[src/rtl/full_adder_pkg.sv]
// rtl/full_adder_pkg.sv - shared helpers for the ripple-carry adder
//
// Purpose: the single-bit carry function, kept in one place so the adder
// cell has only one definition of the carry rule.
// Ports: none (package).
package full_adder_pkg;

  // Majority of three inputs: the carry out of one full-adder bit.
  function automatic logic maj3(input logic x, input logic y, input logic z);
    return (x & y) | (x & z) | (y & z);
  endfunction

endpackage

[src/rtl/full_adder_fa_cell.sv]
// rtl/full_adder_fa_cell.sv - 1-bit full adder cell
//
// Purpose: one bit of the ripple-carry chain.
// Ports:
//   a, b  : operand bits
//   cin   : carry into this bit
//   sum   : a ^ b ^ cin
//   cout  : majority(a, b, cin)
module fa_cell
  import full_adder_pkg::*;
(
  input  logic a,
  input  logic b,
  input  logic cin,
  output logic sum,
  output logic cout
);

  assign sum  = a ^ b ^ cin;
  assign cout = maj3(a, b, cin);

endmodule

[src/rtl/full_adder.sv]
// rtl/full_adder.sv - parameterised ripple-carry adder with registered result stage
//
// Purpose: combinational WIDTH-bit adder plus an optional one-cycle
// registered copy of sum/carry/signed-overflow with a valid flag.
// Ports:
//   clk, rst  : rising-edge clock, asynchronous active-high reset
//   a, b      : WIDTH-bit operands
//   cin       : carry in
//   in_valid  : qualifies a/b/cin for the registered path
//   sum, cout : combinational result, zero latency
//   sum_q, cout_q, ovf_q, valid_q : registered result (constant 0 if REG_OUT=0)
module full_adder #(
  parameter int WIDTH   = 1,
  parameter bit REG_OUT = 1
) (
  input  logic             clk,
  input  logic             rst,
  input  logic [WIDTH-1:0] a,
  input  logic [WIDTH-1:0] b,
  input  logic             cin,
  input  logic             in_valid,
  output logic [WIDTH-1:0] sum,
  output logic             cout,
  output logic [WIDTH-1:0] sum_q,
  output logic             cout_q,
  output logic             ovf_q,
  output logic             valid_q
);

  // c[i] is the carry into bit i; c[WIDTH] is the carry out.
  logic [WIDTH:0] c;
  logic           ovf;

  assign c[0] = cin;

  genvar i;
  generate
    for (i = 0; i < WIDTH; i++) begin : g_chain
      fa_cell u_cell (
        .a    (a[i]),
        .b    (b[i]),
        .cin  (c[i]),
        .sum  (sum[i]),
        .cout (c[i+1])
      );
    end
  endgenerate

  assign cout = c[WIDTH];

  // Signed overflow: carry into the sign bit differs from carry out of it.
  // For WIDTH=1 the carry into the sign bit is cin itself.
  assign ovf = c[WIDTH] ^ c[WIDTH-1];

  generate
    if (REG_OUT) begin : g_reg
      always_ff @(posedge clk or posedge rst) begin
        if (rst) begin
          sum_q   <= '0;
          cout_q  <= 1'b0;
          ovf_q   <= 1'b0;
          valid_q <= 1'b0;
        end else begin
          valid_q <= in_valid;
          // Result registers only move on a qualified operation.
          if (in_valid) begin
            sum_q  <= sum;
            cout_q <= cout;
            ovf_q  <= ovf;
          end
        end
      end
    end else begin : g_noreg
      // Clock/reset/valid have no load in this configuration.
      logic unused_ctrl;
      assign unused_ctrl = ^{clk, rst, in_valid, ovf};

      assign sum_q   = '0;
      assign cout_q  = 1'b0;
      assign ovf_q   = 1'b0;
      assign valid_q = 1'b0;
    end
  endgenerate

endmodule

[config.mk]
export PLATFORM = ihp-sg13g2
export DESIGN_NAME = full_adder
export DESIGN_NICKNAME = d
export VERILOG_FILES = /design/src/rtl/full_adder_pkg.sv /design/src/rtl/full_adder_fa_cell.sv /design/src/rtl/full_adder.sv
export SDC_FILE = /design/constraint.sdc
export NUM_CORES = 1
export LEC_CHECK = 0
export ABC_AREA = 0
export BUFFER_PORTS_ARGS = -buffer_cell sg13g2_buf_2
export CAP_MARGIN = 20
export CORE_AREA = 18 18 81 84
export DETAILED_ROUTE_END_ITERATION = 8
export DIE_AREA = 0 0 99 102
export HOLD_SLACK_MARGIN = 0.02
export PLACE_DENSITY = 0.34
export SKIP_LAST_GASP = 1
export SYNTH_ARGS = -nofsm -noshare
export SYNTH_HDL_FRONTEND = slang
export SYNTH_SLANG_ARGS = --single-unit
[constraint.sdc]
create_clock -name clk -period 0.8 [get_ports clk]
set_clock_uncertainty 0.15 [all_clocks]
set_input_delay 0.08 -clock clk [delete_from_list [all_inputs] [get_ports clk]]
set_output_delay 0.08 -clock clk [all_outputs]
set_load 0.05 [all_outputs]
* After elaboration in Yosys (flattened, before gate mapping)
Cells that the tools add are included.
** Operators by class
- Bitwise gates (word level) :: 8
** Operators with widths (number)
- $and 1x1->1 :: 3
- $xor 1x1->1 :: 3
- $or 1x1->1 :: 2
** Word-level totals
- Register bits :: 4
- Input port bits :: 6
- Output and inout port bits :: 6
- Word-level logic and storage cells :: 12

* Depth between registers and ports, before layout
Gate-level depths: netlist of run 1.
- Depth in word-level cells :: 4
- Mapped depth :: 3
- Depth with buffers taken out :: 3

* Hierarchy
A second synthesis of run 1 with hierarchy kept.
** Second synthesis, totals
- Cell total of the unflattened synthesis :: 15
- Area, all modules :: 323.0 sq um
** Modules (own cells, without submodules)
- full_adder :: times used 1, cells an instance 10, area each 270.3 sq um, sequential area each 196.0 sq um
- fa_cell :: times used 1, cells an instance 5, area each 52.6 sq um, sequential area each 0.0 sq um

* Worst setup path before layout of run 1
Ideal clock, no wire load.
- Path type :: input -> register
- From :: in cin
- To :: reg sum_q
- Library setup time :: 0.124 ns
- Arrival time :: 0.712 ns
- Required time :: 0.526 ns
- Path slack :: -0.187 ns
- Stages :: 3
- Path buffers :: 0
- Cells stage by stage :: xnor2_1 -> xnor2_1 -> mux2_1
** On the way
- Cells in the longest elaborated chain, start to end :: 1
** Ends and longest elaborated chain
- start: declaration :: line full_adder.sv:20 : input logic cin,
- $xor 1x1->1 :: line full_adder_fa_cell.sv:19 : assign sum = a ^ b ^ cin;
- named net sum :: line full_adder.sv:22 : output logic [WIDTH-1:0] sum,
- end signal: assignment :: line full_adder.sv:67 : sum_q <= sum;
- end: declaration :: line full_adder.sv:24 : output logic [WIDTH-1:0] sum_q,
The timed path passes the listed nets, and every way through them passes these cells.
A chain may end at the register's enable or synchronous reset.

* Worst setup path after layout of run 1
- From :: in cin
- To :: out sum
** On the way
- Cells in the longest elaborated chain, start to end :: 1
** Ends and longest elaborated chain (line)
- $xor 1x1->1 :: full_adder_fa_cell.sv:19
- end: declaration :: full_adder.sv:22
No other way between the ends.

==> results.md, run 1 <==
- Setup TNS: 0 ps
- Synth top area cells: dfrbpq_1 (60%), mux2_1 (11%), xnor2_1 (8.9%)
- Ys Warns: 1
- Worst slew pin tran: 158 ps
- Final hold slack: 9.31 ps
- Number of well taps: 0
- DR DRC count: 0
- Worst setup margin: 38.7 ps
- Post-layout minimum cycle time: 761 ps
- Skew-Pair Late Insertion Delay: 140 ps
- CTS buffer count: 3
- Final period util: 95.2%
- Via count: 165
- Synth Register Bits: 4
- Top-count cell post-synth: dfrbpq_1
- Slew headroom: 93.7%
- Antenna Nets Post-Route: 0
- Max Cap Viol: 0
- Initial Utilization: 8.14%
- Post-synthesis sequential area ratio: 60.0%
- Post-Route WL: 893 µm
- Wire per inst: 26.3 µm
- GPL Wtd Cong: 0.477
- First drt pass iteration count: 2
- Syn Nets: 22
- Total power density per cell area: 1090 nW/µm²
- Fin util: 13.4%
- Outcome: completed
- Critical Path RT: 570 ps
- Root Driver: buf_2
- I/O pin total: 12
- Site Rows: 17
- Number of max-fanout violations in the final report: 0
- Cell count after synthesis: 16
- Max VDD drop: 3.73 mV
- Syn_area_per_cell: 20.4 µm²
- Pins over their slew limit: 0
- Die ar.: 10100 µm²
- Area delta synth->final: 65.0%
- Largest net degree at the start of global routing: 5
- LEAKAGE: 220 nW
- Clock Sinks: 4
- Core area: 4010 µm²
- Nets: 42
- Drt via density: 4.85
- Place WS: 6.35 ps
- Max Fclk: 1310 MHz
- Non-Filler Instances: 34
- Grt ovf: 0
- Top-area cell type share of the netlist area: 60.0%
- Post-synth top area cell: dfrbpq_1
- CTS tree: built
- Initial DRC count: 19
- Layout cell share with drive strength beyond 1: 44.1%
- Crit. End Element: primary output
- Netlist area before placement: 327 µm²
- Worst setup path category: in -> out
- Worst Setup Start Kind: primary input
- Initial antenna violation count: 0
- Prevailing post-synth register cell: dfrbpq_1
- Final setup fails: 0
- First-pass GRT wire length: 1350 µm
- Cell variety after synth: 8
- Chip height: 102 µm
- Port Buffer Count: 11
- Hold crit path type: in -> reg
- Layout filler cell count: 300
- DP Cell Count: 29
- Clock Path Buffers: 2
- N_diodes: 0
- Critical path peak fanout: 2
- H-Tree Level Count: 1
- Arrival time at the worst endpoint: 530 ps
- Final Hold Vio Count: 0
- Vias in the first global route: 203
- Die W: 99 µm
- Clock slew seen by the registers of the worst setup and hold paths: 30 ps
- Gr usage total: 1.42%
- Most frequent cells after synthesis: dfrbpq_1 (4), nor2_1 (3), a21oi_1 (2), mux2_1 (2), xnor2_1 (2)
## placed cells by master, fill, tap and decap left out
master,count
buf_2,11
a22oi_1,1
a21oi_1,2
nor2_2,1
mux2_1,2
nor2_1,2
buf_8,3
dlygate4sd3_1,1
dfrbpq_1,4
xnor2_1,2
nor2b_1,1
buf_1,3
inv_1,1
## per-layer routing
| metal | vias up | track usage, % | routed length (µm) |
|---|---|---|---|
| Metal5 | - | 0 | 0 |
| Metal4 | 0 | 0 | 0 |
| Metal3 | 0 | 3.27 | 626 |
| Metal2 | 72 | 2.26 | 267 |
| Metal1 | 93 | - | - |
## metrics by stage
stage	power (mW)	instance area, µm²
2_1_floorplan	0.387	330
3_3_place_gp	0.437	445
3_5_place_dp	0.438	445
4_1_cts	0.570	488
5_1_grt	0.623	539
6_report	0.588	539
## where the power goes
group / total [mW] / switching (mW) / internal [mW]
sequential: 0.300 / 0.00653 / 0.294
combinational: 0.158 / 0.0919 / 0.0665
clock: 0.129 / 0.0552 / 0.0732
## final cells by class
type,count,area [µm²],area share (%)
flip-flops and latches,4,196,36.4
repair buffers,15,181,33.7
multi-input cells,11,129,23.9
clock buffers,3,27.2,5.05
inverters,1,5.44,1.01
## final timing paths
path | slack, ps | depth (start not counted) | startpoint | to
worst max-delay path | 40 | 4 | cin | sum
worst min-delay path | 9 | 3 | in_valid | ovf_q
worst max register to register | 240 | 1 | cout_q | cout_q
worst min register to register | 150 | 2 | ovf_q | ovf_q
max in group asynchronous | 390 | 2 | rst | valid_q
min in group asynchronous | 80 | 2 | rst | cout_q
## what timing repair did
| item | CTS | global route |
|---|---|---|
| endpoints found under the hold margin | 2 | 2 |
| resized for setup | 0 | 5 |
| hold buffers | 1 | 1 |
| setup buffers | 0 | 1 |
| setup endpoints to repair | 0 | 3 |
## worst max-delay path, stage by stage
cell and delay (ps):
buf_2 60, xnor2_1 100, xnor2_1 160, buf_8 130
## state kept, by name, indices dropped and copies added (netlist names)
register / count
sum_q: 1
ovf_q: 1
cout_q: 1
valid_q: 1
## cell families after synthesis
| logic type | Yosys count | share of synthesized area, % |
|---|---|---|
| DFF | 4 | 60.0 |
| and+or+nand+nor | 4 | 9.45 |
| xor gates and xnor gates | 2 | 8.89 |
| AOI/OAI and AO/OA | 3 | 8.88 |
| muxes | 2 | 11.1 |
| buffers and inverters | 1 | 1.67 |
Power figures use the tool's default switching activity.
==> run 2, diff against run 1 <==
--- a/config.mk
+++ b/config.mk
@@ -5,14 +5,14 @@
 export SDC_FILE = /design/constraint.sdc
 export NUM_CORES = 1
 export LEC_CHECK = 0
-export ABC_AREA = 0
+export ABC_AREA = 1
 export BUFFER_PORTS_ARGS = -buffer_cell sg13g2_buf_2
 export CAP_MARGIN = 20
 export CORE_AREA = 18 18 81 84
 export DETAILED_ROUTE_END_ITERATION = 8
 export DIE_AREA = 0 0 99 102
 export HOLD_SLACK_MARGIN = 0.02
-export PLACE_DENSITY = 0.34
+export PLACE_DENSITY = 0.36
 export SKIP_LAST_GASP = 1
 export SYNTH_ARGS = -nofsm -noshare
 export SYNTH_HDL_FRONTEND = slang
==> results.md, run 2 <==
- Slew headroom: 95.3% (+1.6 points)
- Most common cell after layout, fill and taps aside: buf_2
- Final setup fails: 0 (unchanged)
- Storage element area: 196 µm² (unchanged)
- Path length in cells of the critical path: 5 (+1)
- Post-Route WL: 921 µm (+3.1%)
- Worst slew pin tran: 117 ps (-40.6 ps)
- Layout filler cell count: 318 (+6.0%)
- Clock slew seen by the registers of the worst setup and hold paths: 30 ps (about the same)
- Critical path peak fanout: 5 (+3)
- Antenna Nets Post-Route: 0 (unchanged)
- Max Fclk: 1340 MHz (+2.0%)
- CTS buffer count: 3 (unchanged)
- GPL Wtd Cong: 0.468 (-1.8%)
- Multi-input logic area: 163 µm² (+27%)
- Worst setup margin: 53.7 ps (+15.0 ps)
- Root Driver: buf_2
- LEAKAGE: 215 nW (-2.1%)
- Critical Path End: sum
- Prevailing post-synth register cell: dfrbpq_1
- Commonest non-fill, non-tap cells in the layout: buf_2 (11), nand2_1 (6), inv_1 (4), dfrbpq_1 (4), o21ai_1 (3)
- Via count: 201 (+22%)
- Flop-to-flop setup slack: 250 ps (about the same)
- Failing checks: hold timing
- Vias in the first global route: 227 (+12%)
- Crit path from: b
- Clock Path Buffers: 2 (unchanged)
- CP bufs+invs: 2 (unchanged)
- CP Cell Sequence: buf_4 -> xnor2_1 -> nand2_2 -> and2_2 -> buf_8
- Largest net degree at the start of global routing: 7 (+2)
- Cell count after synthesis: 27 (+11)
- Setup TNS: 0 ps (unchanged)
- Place WS: 0.125 ps (-6.22 ps)
- Arrival time at the worst endpoint: 520 ps (about the same)
- Number of max-fanout violations in the final report: 0 (unchanged)
- Critical Path RT: 570 ps (about the same)
- Hpwl dp: 742 µm
- Core area: 4010 µm² (unchanged)
- Worst setup path category: in -> out
- Nets: 50 (+19%)
- Initial Utilization: 9.82% (+1.7 points)
- Max stage delay on crit path: 100 ps (-60 ps)
- Syn Nets: 33 (+50%)
- Final hold slack: -83.2 ps (-92.5 ps)
- Chip height: 102 µm (unchanged)
- Post-synthesis sequential area ratio: 49.8% (-10 points)
- Initial DRC count: 7 (-12)
- Post-layout minimum cycle time: 746 ps (-15.0 ps)
- Grt ovf: 0 (unchanged)
- Worst Setup Start Kind: primary input
- Crit. End Element: primary output
- Site Rows: 17 (unchanged)
- Gr usage total: 1.43% (+0.010 points)
- Syn_area_per_cell: 14.6 µm² (-29%)
- First drt pass iteration count: 2 (unchanged)
- Area delta synth->final: 41.0%
- DR DRC count: 0 (unchanged)
- RSZ-0062 raised after global routing: no
- Top-count cell post-synth: nand2_1
- Pins over their slew limit: 0 (unchanged)
- N_diodes: 0 (unchanged)
- Post-synth top area cell: dfrbpq_1
- Final period util: 93.3% (-1.9 points)
- Final Hold Vio Count: 4 (+4)
- Cell variety after synth: 12 (+4)
- Area post-placement: 494 µm² (+11%)
- Die W: 99 µm (unchanged)
- Port Buffer Count: 11 (unchanged)
- First-pass GRT wire length: 1370 µm (+1.6%)
- Most frequent cells after synthesis: nand2_1 (6), dfrbpq_1 (4), inv_1 (4)
- Reg2reg start: ovf_q
- CTS tree: built
- Top-area cell type share of the netlist area: 49.8% (-10 points)
- R2R cell count: 2 (+1)
- Synth top area cells: dfrbpq_1 (50%), nand2_1 (11%), o21ai_1 (6.9%)
- Layout cell share with drive strength beyond 1: 45.2% (+1.1 points)
- I/O pin total: 12 (unchanged)
- H-Tree Level Count: 1 (unchanged)
- Wire per inst: 21.9 µm (-17%)
- Clock Sinks: 4 (unchanged)
- Family with the most delay on the worst path: simple AND/OR/NAND/NOR gates
- Die ar.: 10100 µm² (unchanged)
- Max VDD drop: 4.66 mV (+25%)
- Total power density per cell area: 998 nW/µm² (-8.4%)
- Skew-Pair Late Insertion Delay: 140 ps (about the same)
- Drt via density: 4.79 (-1.4%)
- Worst path slowest cell: xnor2_1
- Outcome: finished with violations
- Initial antenna violation count: 0 (unchanged)
- Ys Warns: 1 (unchanged)
- Synth Register Bits: 4 (unchanged)
- Hold crit path type: in -> reg
- Reg2reg end: ovf_q
- Number of well taps: 0 (unchanged)
- Netlist area before placement: 394 µm² (+21%)
- Max Cap Viol: 0 (unchanged)
- Fin area: 555 µm² (+3.0%)
[run 2: worst min path at each step]
stage             start      end  slack (ps)  depth (start not counted)
3_5_place_dp   in_valid  valid_q          70                          1
4_1_cts        in_valid  valid_q         -80                          1
3_3_place_gp   in_valid  valid_q          60                          1
6_report       in_valid  valid_q         -80                          1
2_1_floorplan  in_valid  valid_q         -40                          0
5_1_grt        in_valid  valid_q         -80                          1
[run 2: per-stage QoR]
step	std cells	total power, mW	util (%)
global route	42	0.583	13.8
floorplan	27	0.374	-
CTS	41	0.550	13.1
finish	42	0.554	13.8
global placement	38	0.419	12.3
detailed placement	38	0.419	12.3
[run 2: layout make-up]
cell class | count | share of cell area (%)
Sequential cell | 4 | 35.3
Multi-Input combinational cell | 17 | 29.4
Timing Repair Buffer | 12 | 23.9
Inverter | 6 | 6.54
Clock buffer | 3 | 4.90
[run 2: repair_timing]
| item | CTS | global route |
|---|---|---|
| hold endpoints to repair | 4 | 3 |
| setup endpoints to repair | 1 | 1 |
| pin swaps | 0 | 3 |
| gates resized for setup | 1 | 4 |
| setup buffers | 0 | 1 |
| cloned | 0 | 0 |
[run 2: power breakdown]
group	switching [mW]	internal [mW]
clock network	0.0538	0.0732
registers	0.00507	0.289
logic	0.0843	0.0484
total	0.143	0.411
[run 2: metal layers]
layer / global-route usage, % / up-vias / wire [µm]
Metal1: - / 117 / -
Metal2: 3.10 / 84 / 433
Metal3: 2.64 / 0 / 488
Metal4: 0 / 0 / 0
Metal5: 0 / - / 0
[run 2: cells by family after synthesis]
kind of cell / synth area share (%)
xor gates and xnor gates: 7.37
buffers and inverters: 9.22
and+or+nand+nor: 20.7
DFF: 49.8
AOI/OAI and AO/OA: 12.9
==> run 3, diff against run 2 <==
==> constraint.sdc (replaced) <==
create_clock -name clk -period 1 [get_ports clk]
set_clock_uncertainty 0.15 [all_clocks]
set_input_delay 0.1 -clock clk [delete_from_list [all_inputs] [get_ports clk]]
set_output_delay 0.1 -clock clk [all_outputs]
set_load 0.05 [all_outputs]
==> results.md, run 3 (synthesis gave the netlist of run 2 again) <==
- Pins over their slew limit: 0 (unchanged)
- Wire per inst: 22.0 µm (+0.54%)
- Max VDD drop: 0.770 mV (-83%)
- Critical path peak fanout: 5 (unchanged)
- Gr usage total: 1.46% (+0.031 points)
- Die W: 99 µm (unchanged)
- Via count: 194 (-3.5%)
- Slew headroom: 95.3% (about the same)
- Clock Sinks: 4 (unchanged)
- Grt ovf: 0 (unchanged)
- Worst setup path category: in -> out
- Vias in the first global route: 205 (-9.7%)
- Post-CTS resize count: 0 (-1)
- Die ar.: 10100 µm² (unchanged)
- Chip height: 102 µm (unchanged)
- Core area: 4010 µm² (unchanged)
- Commonest non-fill, non-tap cells in the layout: buf_2 (14), nand2_1 (6), inv_1 (4), dfrbpq_1 (4), o21ai_1 (3)
- Crit. End Element: primary output
- Flop-to-flop setup slack: 440 ps (+190 ps)
- First drt pass iteration count: 2 (unchanged)
- I/O pin total: 12 (unchanged)
- Critical Path RT: 750 ps (+180 ps)
- Largest net degree at the start of global routing: 7 (unchanged)
- Post-Route WL: 926 µm (+0.54%)
- Reg2reg end: ovf_q
- Initial antenna violation count: 0 (unchanged)
- Crit path from: cin
- Layout cell share with drive strength beyond 1: 42.9% (-2.4 points)
- Drt via density: 4.62 (-3.5%)
- CTS tree: built
- Antenna Nets Post-Route: 0 (unchanged)
- R2R cell count: 2 (unchanged)
- Clock Path Buffers: 2 (unchanged)
- Initial DRC count: 10 (+3)
- Max Fclk: 1200 MHz
- Most common cell after layout, fill and taps aside: buf_2
- Arrival time at the worst endpoint: 580 ps (+60 ps)
- Clock slew seen by the registers of the worst setup and hold paths: 30 ps (about the same)
- Final period util: 83.1%
- Final Hold Vio Count: 0 (-4)
- GPL Wtd Cong: 0.462 (-1.4%)
- Hold crit path type: in -> reg
- Detail Route Metal3 WL: 490 µm (+0.41%)
- Fin util: 13.4% (-0.45 points)
- Root Driver: buf_2
- Worst setup margin: 169 ps (+116 ps)
- Setup TNS: 0 ps (unchanged)
- Total power density per cell area: 809 nW/µm² (-19%)
- Place WS: 161 ps (+161 ps)
- Critical Path End: sum
- LEAKAGE: 215 nW (-0.27%)
- CTS buffer count: 3 (unchanged)
- Reg2reg start: ovf_q
- Skew-Pair Late Insertion Delay: 140 ps (about the same)
- Final hold slack: 51.5 ps (+135 ps)
- Port Buffer Count: 11 (unchanged)
- Number of max-fanout violations in the final report: 0 (unchanged)
- First-pass GRT wire length: 1320 µm (-3.2%)
- Metal4 routed WL: 0 µm (unchanged)
- DR DRC count: 0 (unchanged)
- Final setup fails: 0 (unchanged)
- Post-layout minimum cycle time: 831 ps
- RSZ-0062 raised after global routing: no
- Worst slew pin tran: 117 ps (-0.520 ps)
- Max Cap Viol: 0 (unchanged)
- Nets: 50 (unchanged)
- Initial Utilization: 9.82% (unchanged)
- Site Rows: 17 (unchanged)
- WL Metal2: 435 µm (+0.46%)
- Worst Setup Start Kind: primary input
- Area delta synth->final: 36.4%
- Hpwl dp: 745 µm (+0.47%)
- H-Tree Level Count: 1 (unchanged)
- Outcome: completed
- Number of well taps: 0 (unchanged)
- Overall Power: 0.434 mW (-22%)
- N_diodes: 0 (unchanged)
## run 3: area by class of cell
cell class | count | area [µm²]
clock buffers | 3 | 27.2
fillers | 322 | 3470
inverters | 6 | 36.3
multi-input cells | 17 | 161
flip-flops and latches | 4 | 196
repair buffers | 12 | 116
## run 3: critical path: stages
cell and delay [ps]:
buf_2 90, xor2_1 110, nand2_1 70, and2_1 80, buf_2 130
## run 3: worst min path at each step
stage | startpoint | endpoint | slack [ps] | cells past startpoint
2_1_floorplan | in_valid | valid_q | -20 | 0
3_3_place_gp | in_valid | valid_q | 90 | 1
3_5_place_dp | in_valid | valid_q | 90 | 1
4_1_cts | a | ovf_q | 50 | 4
5_1_grt | a | ovf_q | 60 | 4
6_report | a | ovf_q | 50 | 4
## run 3: power by group
part           switching [mW]  total, mW  internal [mW]
combinational          0.0663     0.0975         0.0312
clock                  0.0424      0.101         0.0585
sequential            0.00401      0.236          0.232
total                   0.113      0.434          0.321
## run 3: stage by stage
stage               instances  cell area, µm²
floorplan                  27             394
global placement           38             494
detailed placement         38             494
CTS                        42             537
global route               42             537
finish                     42             537
## run 3: layer usage
metal	GRT usage, %	up-vias	part of all wire (%)
Metal5	0	-	0
Metal4	0	0	0
Metal3	2.86	0	53
Metal2	2.96	78	47
Metal1	-	116	-
## run 3: what timing repair did
item                                    in CTS  in global routing
endpoints found under the setup margin       0                  0
hold buffers                                 1                  0
setup buffers                                0                  0
endpoints found under the hold margin        2                  0
